`src/rtl/fallthrough_small_fifo_pkg.sv`:
```
// fallthrough_small_fifo_pkg: shared flag struct and occupancy decode for the fall-through FIFO
//   fifo_flags_t  : {full, nearly_full, prog_full, empty}
//   decode_flags  : derives all status flags from the current occupancy
package fallthrough_small_fifo_pkg;

    typedef struct packed {
        logic full;
        logic nearly_full;
        logic prog_full;
        logic empty;
    } fifo_flags_t;

    // Pure combinational decode of occupancy; flags carry no register stage.
    function automatic fifo_flags_t decode_flags(
        input logic [31:0] cnt,
        input logic [31:0] depth,
        input logic [31:0] thr
    );
        fifo_flags_t f;
        f.full        = (cnt == depth);
        f.nearly_full = (cnt >= depth - 32'd1);
        f.prog_full   = (cnt >= thr);
        f.empty       = (cnt == 32'd0);
        return f;
    endfunction

endpackage

```
`src/rtl/fallthrough_small_fifo.sv`:
```
// fallthrough_small_fifo: small first-word-fall-through FIFO for packed {ctrl,data} words
//   clk          in   1      rising-edge clock
//   reset        in   1      asynchronous active-low reset
//   din          in   WIDTH  write data
//   wr_en        in   1      push din
//   rd_en        in   1      pop current head word
//   dout         out  WIDTH  head word while non-empty, zero when empty
//   full         out  1      occupancy == DEPTH
//   nearly_full  out  1      occupancy >= DEPTH-1
//   prog_full    out  1      occupancy >= PROG_FULL_THRESHOLD
//   empty        out  1      occupancy == 0
// Optional macro FALLTHROUGH_FIFO_ERR_CHECK_EN adds simulation-only overflow/underflow messages.
module fallthrough_small_fifo
    import fallthrough_small_fifo_pkg::*;
#(
    parameter int WIDTH               = 72,
    parameter int MAX_DEPTH_BITS      = 3,
    parameter int PROG_FULL_THRESHOLD = 2**MAX_DEPTH_BITS - 1
) (
    input  logic             clk,
    input  logic             reset,
    input  logic [WIDTH-1:0] din,
    input  logic             wr_en,
    input  logic             rd_en,
    output logic [WIDTH-1:0] dout,
    output logic             full,
    output logic             nearly_full,
    output logic             prog_full,
    output logic             empty
);

    localparam int DEPTH = 2**MAX_DEPTH_BITS;
    localparam int CNT_W = MAX_DEPTH_BITS + 1;

    logic [WIDTH-1:0]          mem [DEPTH];
    logic [MAX_DEPTH_BITS-1:0] wr_ptr;
    logic [MAX_DEPTH_BITS-1:0] rd_ptr;
    logic [CNT_W-1:0]          count;
    logic                      do_wr;
    logic                      do_rd;
    fifo_flags_t               flags;

    // A full FIFO still accepts a write when the head is popped on the same edge.
    assign do_wr = wr_en && (!full || rd_en);
    assign do_rd = rd_en && !empty;

    assign flags = decode_flags(32'(count), 32'(DEPTH), 32'(PROG_FULL_THRESHOLD));
    assign full        = flags.full;
    assign nearly_full = flags.nearly_full;
    assign prog_full   = flags.prog_full;
    assign empty       = flags.empty;

    assign dout = empty ? '0 : mem[rd_ptr];

    // Storage is deliberately left uncleared by reset.
    always_ff @(posedge clk) begin
        if (do_wr) mem[wr_ptr] <= din;
    end

    // Pointers wrap naturally at DEPTH, so no explicit wrap logic is needed.
    always_ff @(posedge clk or negedge reset) begin
        if (!reset) begin
            wr_ptr <= '0;
            rd_ptr <= '0;
            count  <= '0;
        end else begin
            if (do_wr) wr_ptr <= wr_ptr + 1'b1;
            if (do_rd) rd_ptr <= rd_ptr + 1'b1;
            if (do_wr && !do_rd) count <= count + 1'b1;
            else if (do_rd && !do_wr) count <= count - 1'b1;
        end
    end

`ifdef FALLTHROUGH_FIFO_ERR_CHECK_EN
    always @(posedge clk) begin
        if (reset) begin
            if (wr_en && full && !rd_en) $display("%m: write to full fifo");
            if (rd_en && empty) $display("%m: read from empty fifo");
        end
    end
`endif

endmodule

```
`config.mk`:
```
export PLATFORM = asap7
export DESIGN_NAME = fallthrough_small_fifo
export DESIGN_NICKNAME = d
export VERILOG_FILES = /design/src/rtl/fallthrough_small_fifo_pkg.sv /design/src/rtl/fallthrough_small_fifo.sv
export SDC_FILE = /design/constraint.sdc
export NUM_CORES = 1
export LEC_CHECK = 0
export BUFFER_PORTS_ARGS = -buffer_cell BUFx2_ASAP7_75t_R
export CAP_MARGIN = 20
export CORE_MARGIN = 0.75
export CORE_UTILIZATION = 55
export CORNER = WC
export CTS_CLUSTER_DIAMETER = 5
export CTS_CLUSTER_SIZE = 28
export DETAILED_ROUTE_END_ITERATION = 12
export HOLD_SLACK_MARGIN = 5.0
export PLACE_DENSITY = 0.74
export SLEW_MARGIN = 20
export SYNTH_ARGS = -nofsm -noshare
export SYNTH_HDL_FRONTEND = slang
export SYNTH_SLANG_ARGS = --single-unit
```
`constraint.sdc`:
```
# times in ps, capacitances in fF
create_clock -name clk -period 440 [get_ports clk]
set_clock_uncertainty 5 [all_clocks]
set_input_delay 66 -clock clk [delete_from_list [all_inputs] [get_ports clk]]
set_output_delay 66 -clock clk [all_outputs]
set_load 1 [all_outputs]
```
# [Word level (Yosys, flattened, before mapping)]
# Memories as Yosys holds them, arrays and structs flattened.
# Cells that the tools add are included.
[classes] addsub=4 magnitude_cmp=1 mux=5 reduce_logical=11 n_eq_ne=1
[op_table] op="2-to-1 mux 72 bit" count=1
[op_table] op="2-to-1 mux 4 bit" count=2
[op_table] op="adder 3 x 1 -> 3 bit, second input constant" count=2
[op_table] op="adder 4 x 1 -> 4 bit, second input constant" count=1
[op_table] op="== test 4 bit, second input constant" count=1
[op_table] op=">= comparator 4 x 3 -> 1 bit, second input constant" count=1
[op_table] op="logical AND 1 bit" count=4
[op_table] op="zero test 1 bit" count=4
[op_table] op="zero test 4 bit" count=1
[op_table] op="subtractor 4 x 1 -> 4 bit, second input constant" count=1
[op_table] op="2-to-1 mux 1 bit" count=2
[op_table] op="nonzero test 2 bit" count=1
[op_table] op="logical OR 1 bit" count=1
[totals] in_bits=76 wordCells=26 ram_bits=576 memories=1 output_inout_bits=76 regBits=10
[memory_table] memory="mem" depth=8 width=72 read_ports=1 rd_ports_with_merged_regs=0 write_ports=1 line="fallthrough_small_fifo.sv:35" text="logic [WIDTH-1:0] mem [DEPTH];"

# [Logic depth before layout (Yosys ltp)]
# Gate-level depths: netlist (run 1).
[depth] ltp_word=8 mapped_depth=8 mapped_depth_nobuf=5

# [Least setup slack after synthesis (run 1)]
# Ideal clock, no wire load.
[synth_path] kind="register -> output" start="reg rd_ptr[0]" end="out dout[62]" path_buffers=3 path_slack_ps=7.0 arrival_time_ps=362.0 stages_incl_launch_ff=8 required_time_ps=369.0 path_cell_list="DFFASRHQNx1 -> BUFx3 -> BUFx2 -> BUFx2 -> AND2x2 -> AO21x1 -> AOI22x1 -> AND3x1"
[synth_between] elab_chain_len=2
[synth_lines] item="start, declared" line="fallthrough_small_fifo.sv:37" text="logic [MAX_DEPTH_BITS-1:0] rd_ptr;"
[synth_lines] item="start signal, assigned" line="fallthrough_small_fifo.sv:68" text="if (do_rd) rd_ptr <= rd_ptr + 1'b1;"
[synth_lines] item="memory read (8 x 72 bit)"
[synth_lines] item="2-to-1 mux 72 bit" line="fallthrough_small_fifo.sv:53" text="assign dout = empty ? '0 : mem[rd_ptr];"
[synth_lines] item="end, declared" line="fallthrough_small_fifo.sv:25" text="output logic [WIDTH-1:0] dout,"
# Every way passes these cells.

# [Final worst setup path (run 1)]
[layout_path] start="reg rd_ptr[0]" end="out dout[65]"
# The elaborated chain is that of the path after synthesis.

==> results of run 1 <==
## per-stage QoR
step | instances | hold WS [ps] | util, % | area, µm²
2_1_floorplan | 3235 | 32.75 | - | 415.4
3_3_place_gp | 3467 | 70.82 | 56.62 | 423.6
3_5_place_dp | 3467 | 70.23 | 56.62 | 423.6
4_1_cts | 3872 | 5.067 | 66.17 | 495.0
5_1_grt | 3909 | 5.535 | 67.26 | 503.2
6_report | 3909 | 10.44 | 67.26 | 503.2
## repair_timing
item / in CTS / in global routing
setup buffers: 26 / 22
pin swaps: 24 / 55
gates cloned: 29 / 10
gates resized for setup: 274 / 78
hold endpoints to repair: 545 / 3
hold buffers: 193 / 3
setup endpoints to repair: 235 / 650
## worst reg2reg max path: stages (launching register included)
cell	delay, ps
DFFASRHQNx1	97
BUFx3	43
BUFx4f	31
NAND3x2	27
OA211x2	61
BUFx3	36
AND2x6	49
BUFx3	45
BUFx12f	28
AO21x1	30
## layer usage
layer	vias to the layer above	routed length, µm
M7	-	0
M6	0	1
M5	2	250
M4	294	1901
M3	3318	5847
M2	18530	3857
M1	12030	-
## power by group through the flow
stage / clock [mW] / combinational (mW) / sequential, mW
after global routing: 2.04 / 4.62 / 2.84
after CTS: 1.98 / 4.31 / 2.80
after detailed placement: 0 / 3.95 / 2.83
after global placement: 0 / 3.91 / 2.82
after floorplan: 0 / 3.29 / 2.78
final: 1.99 / 4.48 / 2.80
## logic make-up after synthesis
logic type	count (synthesis)
flops	586
buf+inv	637
other cells	1
xor+xnor	5
compound gates	1242
simple gates	755
## sequential cells by signal (all words and copies together), names as in the netlist
name	flops
mem	576
count	4
wr_ptr	3
rd_ptr	3
## layout make-up
type                            instances  area, µm²  area share (%)
Clock buffer                          127      35.01           6.957
Clock inverter                         30      4.753          0.9446
Inverter                              299      13.65           2.712
Multi-Input combinational cell       2004      202.2           40.18
Sequential cell                       586      171.8           34.13
Tap cell                              253      7.377           1.466
Tie cell                               10     0.4374         0.08693
Timing Repair Buffer                  599      67.68           13.45
Timing Repair inverter                  1     0.3499         0.06954
## cells in the mapped netlist (75+ instances only)
library cell / number / share of area [%]
DFFHQNx1: 576 / 40
AO21x1: 493 / 10
INVx1: 298 / 3.1
AOI21x1: 288 / 8.1
BUFx2: 261 / 4.6
AND4x1: 218 / 5.4
AO21x2: 160 / 3.9
AND2x2: 153 / 3.2
OA211x2: 150 / 4.2
NAND2x1: 148 / 3.1
OR3x1: 77 / 1.6
AND3x1: 75 / 1.6
## worst min path at each step
stage	depth (start not counted)	slack (ps)	end
2_1_floorplan	0	33	count[0]
3_3_place_gp	1	71	count[2]
3_5_place_dp	1	70	count[2]
4_1_cts	4	5	mem[1][15]
5_1_grt	4	6	mem[1][50]
6_report	4	10	mem[1][48]
==> metrics.txt, run 1 <==
delay-heaviest family, CP buffers and inverters; crit-path cells BUFx6f, BUFx3, BUFx12f, NAND2x1, OA211x2, OR3x1, AND3x1, BUFx2; vias per std cell 8.742; worst r2r path cells 9; Worst path max stage delay 84 ps; core footprint 748.1 µm²; failing checks setup timing; I/O Buffers about 150; Power, Total 9.270 mW; worst skew pair latency roughly 150 ps; Gate power share about half; Max-slew headroom 24.43%; post-synthesis simple-gate area fraction 17.00%; clock transition at the registers of the reported paths approximately 17 ps; Area Growth Syn to Fin 21.25%; Die Y just under 30 µm; Critical Path Stages 8; # rows slightly above 100; setup violators final ~590; WS Path Type reg2out; aggregate global-route resource usage 16.42%; GRT busiest layer M2; M2 Track Usage GR 39.54%; WP buf/inv 4; clock network power share 21.4%; cell area after synthesis 415.0 µm²; H-tree lvl count 3; Die W a little under 30 µm; min cycle time layout 620.3 ps; layout cell share with drive strength beyond 1 36.38%; Final ANT Viol Nets 0; Tcrit/Tclk final 141.0%; # nets final 3663; Mapped Cells between 3000 and 4000; CTS Sinks 586; async set or reset register ratio after synthesis under 10%; RePlAce Congestion 0.5744; reg2reg setup slack -42 ps; Pint 6.055 mW; Antenna Cells 0; sequential area share after synthesis 41.39%; Starting Density 55.47%; number of fill cells in the layout 3383; RSZ-0062 raised after global routing true; Vias 34170; IR drop worst, VDD 8.824 mV; I/O pin count ~150; WL final 11860 µm; ys flop type DFFHQNx1; Fin. Hold Viols 0; Final Max Tran Viols 0; Routed WL per cell 3.034 µm; fin worst setup slack -180.3 ps; Compound-Gate Fraction of Synth Area 31.16%; GRT Residual Overflow 0; PD cells 18420 nW/µm²; CTS tree done; Setup TNS -23880 ps; CP endpoint kind output pin; post-place setup slack -42.17 ps; crit path DAT 549 ps; post-synthesis register bit count a little under 600; min-delay worst type in2reg; most frequent cells in the layout 576 x DFFHQNx1, 493 x AO21x1, 355 x BUFx2, 293 x INVx1, 288 x AOI21x1; first-pass GRT wire length 17360 µm; DP Wirelength approximately 6400 µm; leading cell type in the layout, fill and taps excluded DFFHQNx1; switching share of power 34.61%; distinct cell type count after synthesis 34; initial drt markers between 800 and 900; startpoint types flop; die area 839.1 µm²; Sequential Power Share roughly 30%; Worst Path Required 369 ps; largest family of logic cells by synthesized area compound AO/OA/AOI/OAI gates; fmax about 1600 MHz; slowest CP cell DFFASRHQNx1; hold path start din[48]; vias in the first global route 29920; Synth Warn # 1; outcome complete, but fails checks; CP Max Fanout 22; net switching power 3.209 mW; post-synthesis xor/xnor area fraction 0.1932%; Global Route M3 Usage 34.05%; Slew @ Worst Pin roughly 240 ps; reg2reg end mem[0][68]; largest net degree at the start of global routing approximately 110; Critical Path End dout[65]; grt M4 use under 10%; area share of fa/ha/maj cells after synthesis 0%; TritonCTS buffer count 86; synthesized area per cell 0.1286 µm²; DRT Pass-1 Iters 4; worst setup path start rd_ptr[0]; clock root cell BUFx8; Max Cap Viol 0; # DRC 0; leakage power 6445 nW; Clock Path Buffers 3; Worst R2R Start count[0]
Power figures use the tool's default switching activity.
==> run 2, diff against run 1 <==
PLACE_DENSITY = 0.75   (was 0.74)
==> run 2 against run 1 <==
Against the previous run:
- die area is the same
- critical endpoint is now dout[38]
- the run still ends with setup timing unresolved
- critical path depth grew 1
- non-clock buffer count grew 45
==> metrics.txt, run 2 (synthesis results as in run 1) <==
outcome complete, but fails checks; failing checks setup timing; PD cells 18330 nW/µm²; clock root cell BUFx8; core footprint 748.1 µm²; wl on M2 roughly 3800 µm; H-tree lvl count 3; Final Max Tran Viols 0; TritonCTS buffer count 81; Setup TNS -21981 ps; Gate power share 49.3%; aggregate global-route resource usage about 16%; min-delay worst type in2reg; IR drop worst, VDD 10.17 mV; Antenna Cells 0; I/O Buffers 151; GRT Residual Overflow 0; clock transition at the registers of the reported paths 20 ps; switching share of power around a third; Worst Path Required 369 ps; DRT Pass-1 Iters 5; area post-placement 426.1 µm²; CP Max Fanout 7; vias in the first global route 30400; Reg with most FFs mem; number of fill cells in the layout ~3300; M4 wire length 2057 µm; Max-slew headroom approximately a fifth; Pint 6.021 mW; leading cell type in the layout, fill and taps excluded DFFHQNx1; min cycle time layout 629.6 ps; DP Wirelength approximately 6500 µm; RSZ-0062 raised after global routing true; I/O pin count 152; Final Cell Area 506.6 µm²; die area 839.1 µm²; WS Path Type reg2out; Vias 34560; # rows 101; CP endpoint kind output pin; # DRC 0; fin worst setup slack -189.6 ps; clock network power share 20.5%; initial drt markers 733; fmax 1588 MHz; Die Y a little under 30 µm; first-pass GRT wire length about 17000 µm; # nets final 3702; largest net degree at the start of global routing 96; Clock Path Buffers 3; Tcrit/Tclk final 143.1%; Slew @ Worst Pin 252.0 ps; Fin. Hold Viols 0; top flop regs mem (576), count (4); post-route insts no fill 3946; register area 171.8 µm²; leakage power 6538 nW; most frequent cells in the layout 576 x DFFHQNx1, 493 x AO21x1, 367 x BUFx2, 293 x INVx1, 288 x AOI21x1; RePlAce Congestion 0.5651; worst skew pair latency 145 ps; crit path DAT 559 ps; Max Cap Viol 0; M3 wire len between 5000 and 6000 µm; CTS Sinks approximately 590; Die W 28.97 µm; Placed Instances around 3500; Power, Total 9.288 mW; Starting Density 55.47%; WL final between 10000 and 15000 µm; layout cell share with drive strength beyond 1 36.99%; startpoint types flop; Sequential Power Share a little under a third; setup violators final 563; number of flip-flops in the largest register roughly 580; CTS tree done; net switching power 3.260 mW; Final ANT Viol Nets 0; Routed WL per cell 3.056 µm; multi-input logic area 202.5 µm²; vias per std cell about 9; Area Growth Syn to Fin 22.07%
==> run 2: worst max-delay path, stage by stage, from the launching register on <==
cell and delay [ps]:
DFFASRHQNx1 96, BUFx3 42, BUFx12f 31, BUFx12f 33, BUFx12f 29, AND2x4 28
AO21x1 37, AOI22x1 25, AND3x2 56, BUFx3 31
==> run 2: path summary, 6_finish.rpt <==
path	startpoint	end	slack, ps	cells past startpoint
min reg2reg	mem[5][59]	mem[5][59]	92	2
max in group asynchronous	reset	rd_ptr[1]	379	5
min in group asynchronous	reset	count[1]	13	5
max	rd_ptr[0]	dout[38]	-190	9
max reg2reg	count[2]	mem[6][23]	-42	11
min	din[56]	mem[5][56]	9	4
==> run 2: final cells by class <==
class | count | share of cell area (%)
Tap cell | 253 | 1.456
Multi-Input combinational cell | 2004 | 39.97
Sequential cell | 586 | 33.90
Inverter | 299 | 2.645
Tie cell | 10 | 0.08634
Clock buffer | 108 | 6.245
Timing Repair Buffer | 644 | 14.46
Clock inverter | 42 | 1.229
==> run 2: power by group through the flow <==
stage	registers [mW]	clock network (mW)	logic, mW
5_1_grt	2.84	1.95	4.72
2_1_floorplan	2.78	0	3.29
6_report	2.80	1.91	4.58
3_5_place_dp	2.83	0	4.00
4_1_cts	2.80	1.90	4.29
3_3_place_gp	2.82	0	3.95
==> run 2: routing by layer <==
metal / vias up / GRT usage (%) / part of all wire (%)
M7: - / 0 / 0.033
M6: 4 / 0 / 0.033
M5: 9 / 2.846 / 2.4
M4: 344 / 4.244 / 17
M3: 3499 / 33.58 / 49
M2: 18600 / 37.65 / 32
M1: 12110 / - / -
==> run 2: timing repair <==
action / in CTS / in global routing
setup endpoints to repair: 132 / 578
setup buffers: 9 / 50
hold buffers: 185 / 5
pin swaps: 22 / 67
cloned: 18 / 38
endpoints found under the hold margin: 539 / 8
gates resized for setup: 179 / 213
==> run 2: metrics by stage <==
step,setup WS [ps],hold WS (ps),utilization (%)
2_1_floorplan,6.976,32.75,-
3_3_place_gp,-38.49,71.09,56.96
3_5_place_dp,-37.56,72.00,56.96
4_1_cts,-184.6,5.151,65.27
5_1_grt,-205.9,5.231,67.72
6_report,-189.6,9.001,67.72
==> run 3, diff against run 2 <==
GPL_TIMING_DRIVEN = 0   (was default)
==> run 3 against run 2 <==
Against the previous run:
- the run still ends with setup timing unresolved
- sequential power barely moved
- power fell by 0.15%
- final area fell by 1.5%
- critical path depth fell by 1
- combinational power fell by 3%
- routed wire length fell by 1.0%
- register-to-register slack barely moved
- utilization fell by 0.99 points
- non-clock buffer count rose by 30
- hold slack improved by 0.21 ps
- setup slack got worse by 21 ps
- highest routed layer is now M5
==> metrics.txt, run 3 (synthesis results as in run 1) <==
outcome complete, but fails checks; failing checks setup timing; switching share of power 34.86%; Setup TNS -23365 ps; fmax 1538 MHz; largest net degree at the start of global routing 17; DP Wirelength about 7700 µm; min cycle time layout about 650 ps; Sequential Power Share 30.2%; top flop regs mem (576), count (4); wl on M2 about 3900 µm; hold path start din[3]; Pint 6.035 mW; Die Y 28.97 µm; Slew @ Worst Pin 122.8 ps; vias per std cell 8.352; clock network power share 22.0%; number of flip-flops in the largest register about 580; CP endpoint kind output pin; I/O Buffers 150; startpoint types flop; worst skew pair latency 149 ps; Area Growth Syn to Fin 20.30%; crit path DAT 579 ps; reg2reg setup slack -42 ps; Worst Path Required 369 ps; net switching power 3.233 mW; Clock Path Buffers 3; leakage power 6106 nW; clock root cell BUFx8; Fin. Hold Viols 0; CTS tree done; Hold Path Depth 4; TritonCTS buffer count 83; RePlAce Congestion 0.6099; Worst path max stage delay 107 ps; Worst R2R Start wr_ptr[2]; fin worst setup slack -210.1 ps; Reg with most FFs mem; Vias 33240; slowest CP cell DFFASRHQNx1; M4 wire length 2036 µm; Max Cap Viol 0; CP Max Fanout 11; initial drt markers roughly 930; IR drop worst, VDD 10.96 mV; Final ANT Viol Nets 0; Starting Density around 55%; WL final ~12000 µm; first-pass GRT wire length 17330 µm; M3 wire len 5648 µm; crit-path cells BUFx3, BUFx12f, BUFx12f, AND2x2, AO21x1, AOI22x1, AND3x1, BUFx3; setup violators final 558; core footprint approximately 750 µm²; WS Path Type reg2out; layout cell share with drive strength beyond 1 37.30%; vias in the first global route 29860; aggregate global-route resource usage 16.81%; reg2reg end mem[7][49]; Hold EP mem[5][3]; min-delay worst type in2reg; # DRC 0; Die W 28.97 µm; CTS Sinks 586; area post-placement 433.7 µm²; most frequent cells in the layout 576 x DFFHQNx1, 493 x AO21x1, 470 x BUFx2, 296 x INVx1, 288 x AOI21x1; Gate power share 47.8%; die area 839.1 µm²; post-place setup slack -167.0 ps; Routed WL per cell ~3.0 µm; Final Cell Area 499.2 µm²; WHS about 9 ps; PD cells 18580 nW/µm²; clock transition at the registers of the reported paths ~17 ps; H-tree lvl count 3; worst r2r path cells 6; RSZ-0062 raised after global routing true; leading cell type in the layout, fill and taps excluded DFFHQNx1; I/O pin count between 150 and 200; # nets final approximately 3700; Max-slew headroom 61.63%; Tcrit/Tclk final 147.8%; Antenna Cells 0; # rows 101; DRT Pass-1 Iters 5; Final Max Tran Viols 0; GRT Residual Overflow 0
## run 3: cell count changes in the layout (fill, tap and decap cells not counted), sizes merged
cell	before	now
CKINVDC	8	11
BUF	752	794
AND2	157	155
INV	333	324
## run 3: how the worst max path moves through the flow
stage | from | end | slack (ps)
after floorplan | rd_ptr[0] | dout[62] | 7
after global placement | rd_ptr[1] | dout[34] | -169
after detailed placement | rd_ptr[1] | dout[34] | -167
after CTS | rd_ptr[0] | dout[34] | -196
after global routing | rd_ptr[0] | dout[34] | -219
final | rd_ptr[0] | dout[37] | -210
## run 3: power groups by stage
| stage | Sequential (mW) | Clock [mW] | Combinational (mW) |
|---|---|---|---|
| 6_report | 2.80 | 2.04 | 4.43 |
| 5_1_grt | 2.83 | 2.09 | 4.58 |
| 4_1_cts | 2.80 | 2.04 | 4.36 |
| 3_5_place_dp | 2.83 | 0 | 4.06 |
| 3_3_place_gp | 2.81 | 0 | 4.01 |
| 2_1_floorplan | 2.78 | 0 | 3.29 |
## run 3: final cells by class
cell class,count,area (µm²)
clock buffer,120,35.06
clock inverter,35,6.255
timing repair buffer,338,26.65
buffer,336,36.87
fill,3632,248.9
multi-input combinational,2002,201.5
inverter,299,13.22
tie,10,0.4374
timing repair inverter,1,0.05832
tap,253,7.377
sequential,586,171.8
## run 3: worst max-delay path: cells and delay by family (launching register included)
family                 cells  cell delay (ps)
AOI/OAI and AO/OA          2               66
DFF                        1              107
and+or+nand+nor            2               83
buffers and inverters      4              158
## run 3: through the flow
stage               power [mW]  std cells  utilization [%]
CTS                      9.194       3972            66.50
detailed placement       6.889       3638            57.98
floorplan                6.071       3235                -
finish                   9.274       3980            66.73
global route             9.503       3980            66.73
global placement         6.828       3638            57.98
## run 3: repair_timing
item                       4_1_cts  5_1_grt
pin swaps                       10       10
gates resized for setup        276       28
gates cloned                     9        0
setup buffers                    9        0
setup endpoints to repair      598      637
hold buffers                   163        8
hold endpoints to repair       523        9
## run 3: routing by layer
layer	vias up	global-route usage [%]	part of all wire (%)
M3	2837	33.54	47
M5	0	3.610	3.0
M2	17860	39.60	33
M6	0	0	0
M7	-	0	0
M4	378	5.563	17
M1	12170	-	-
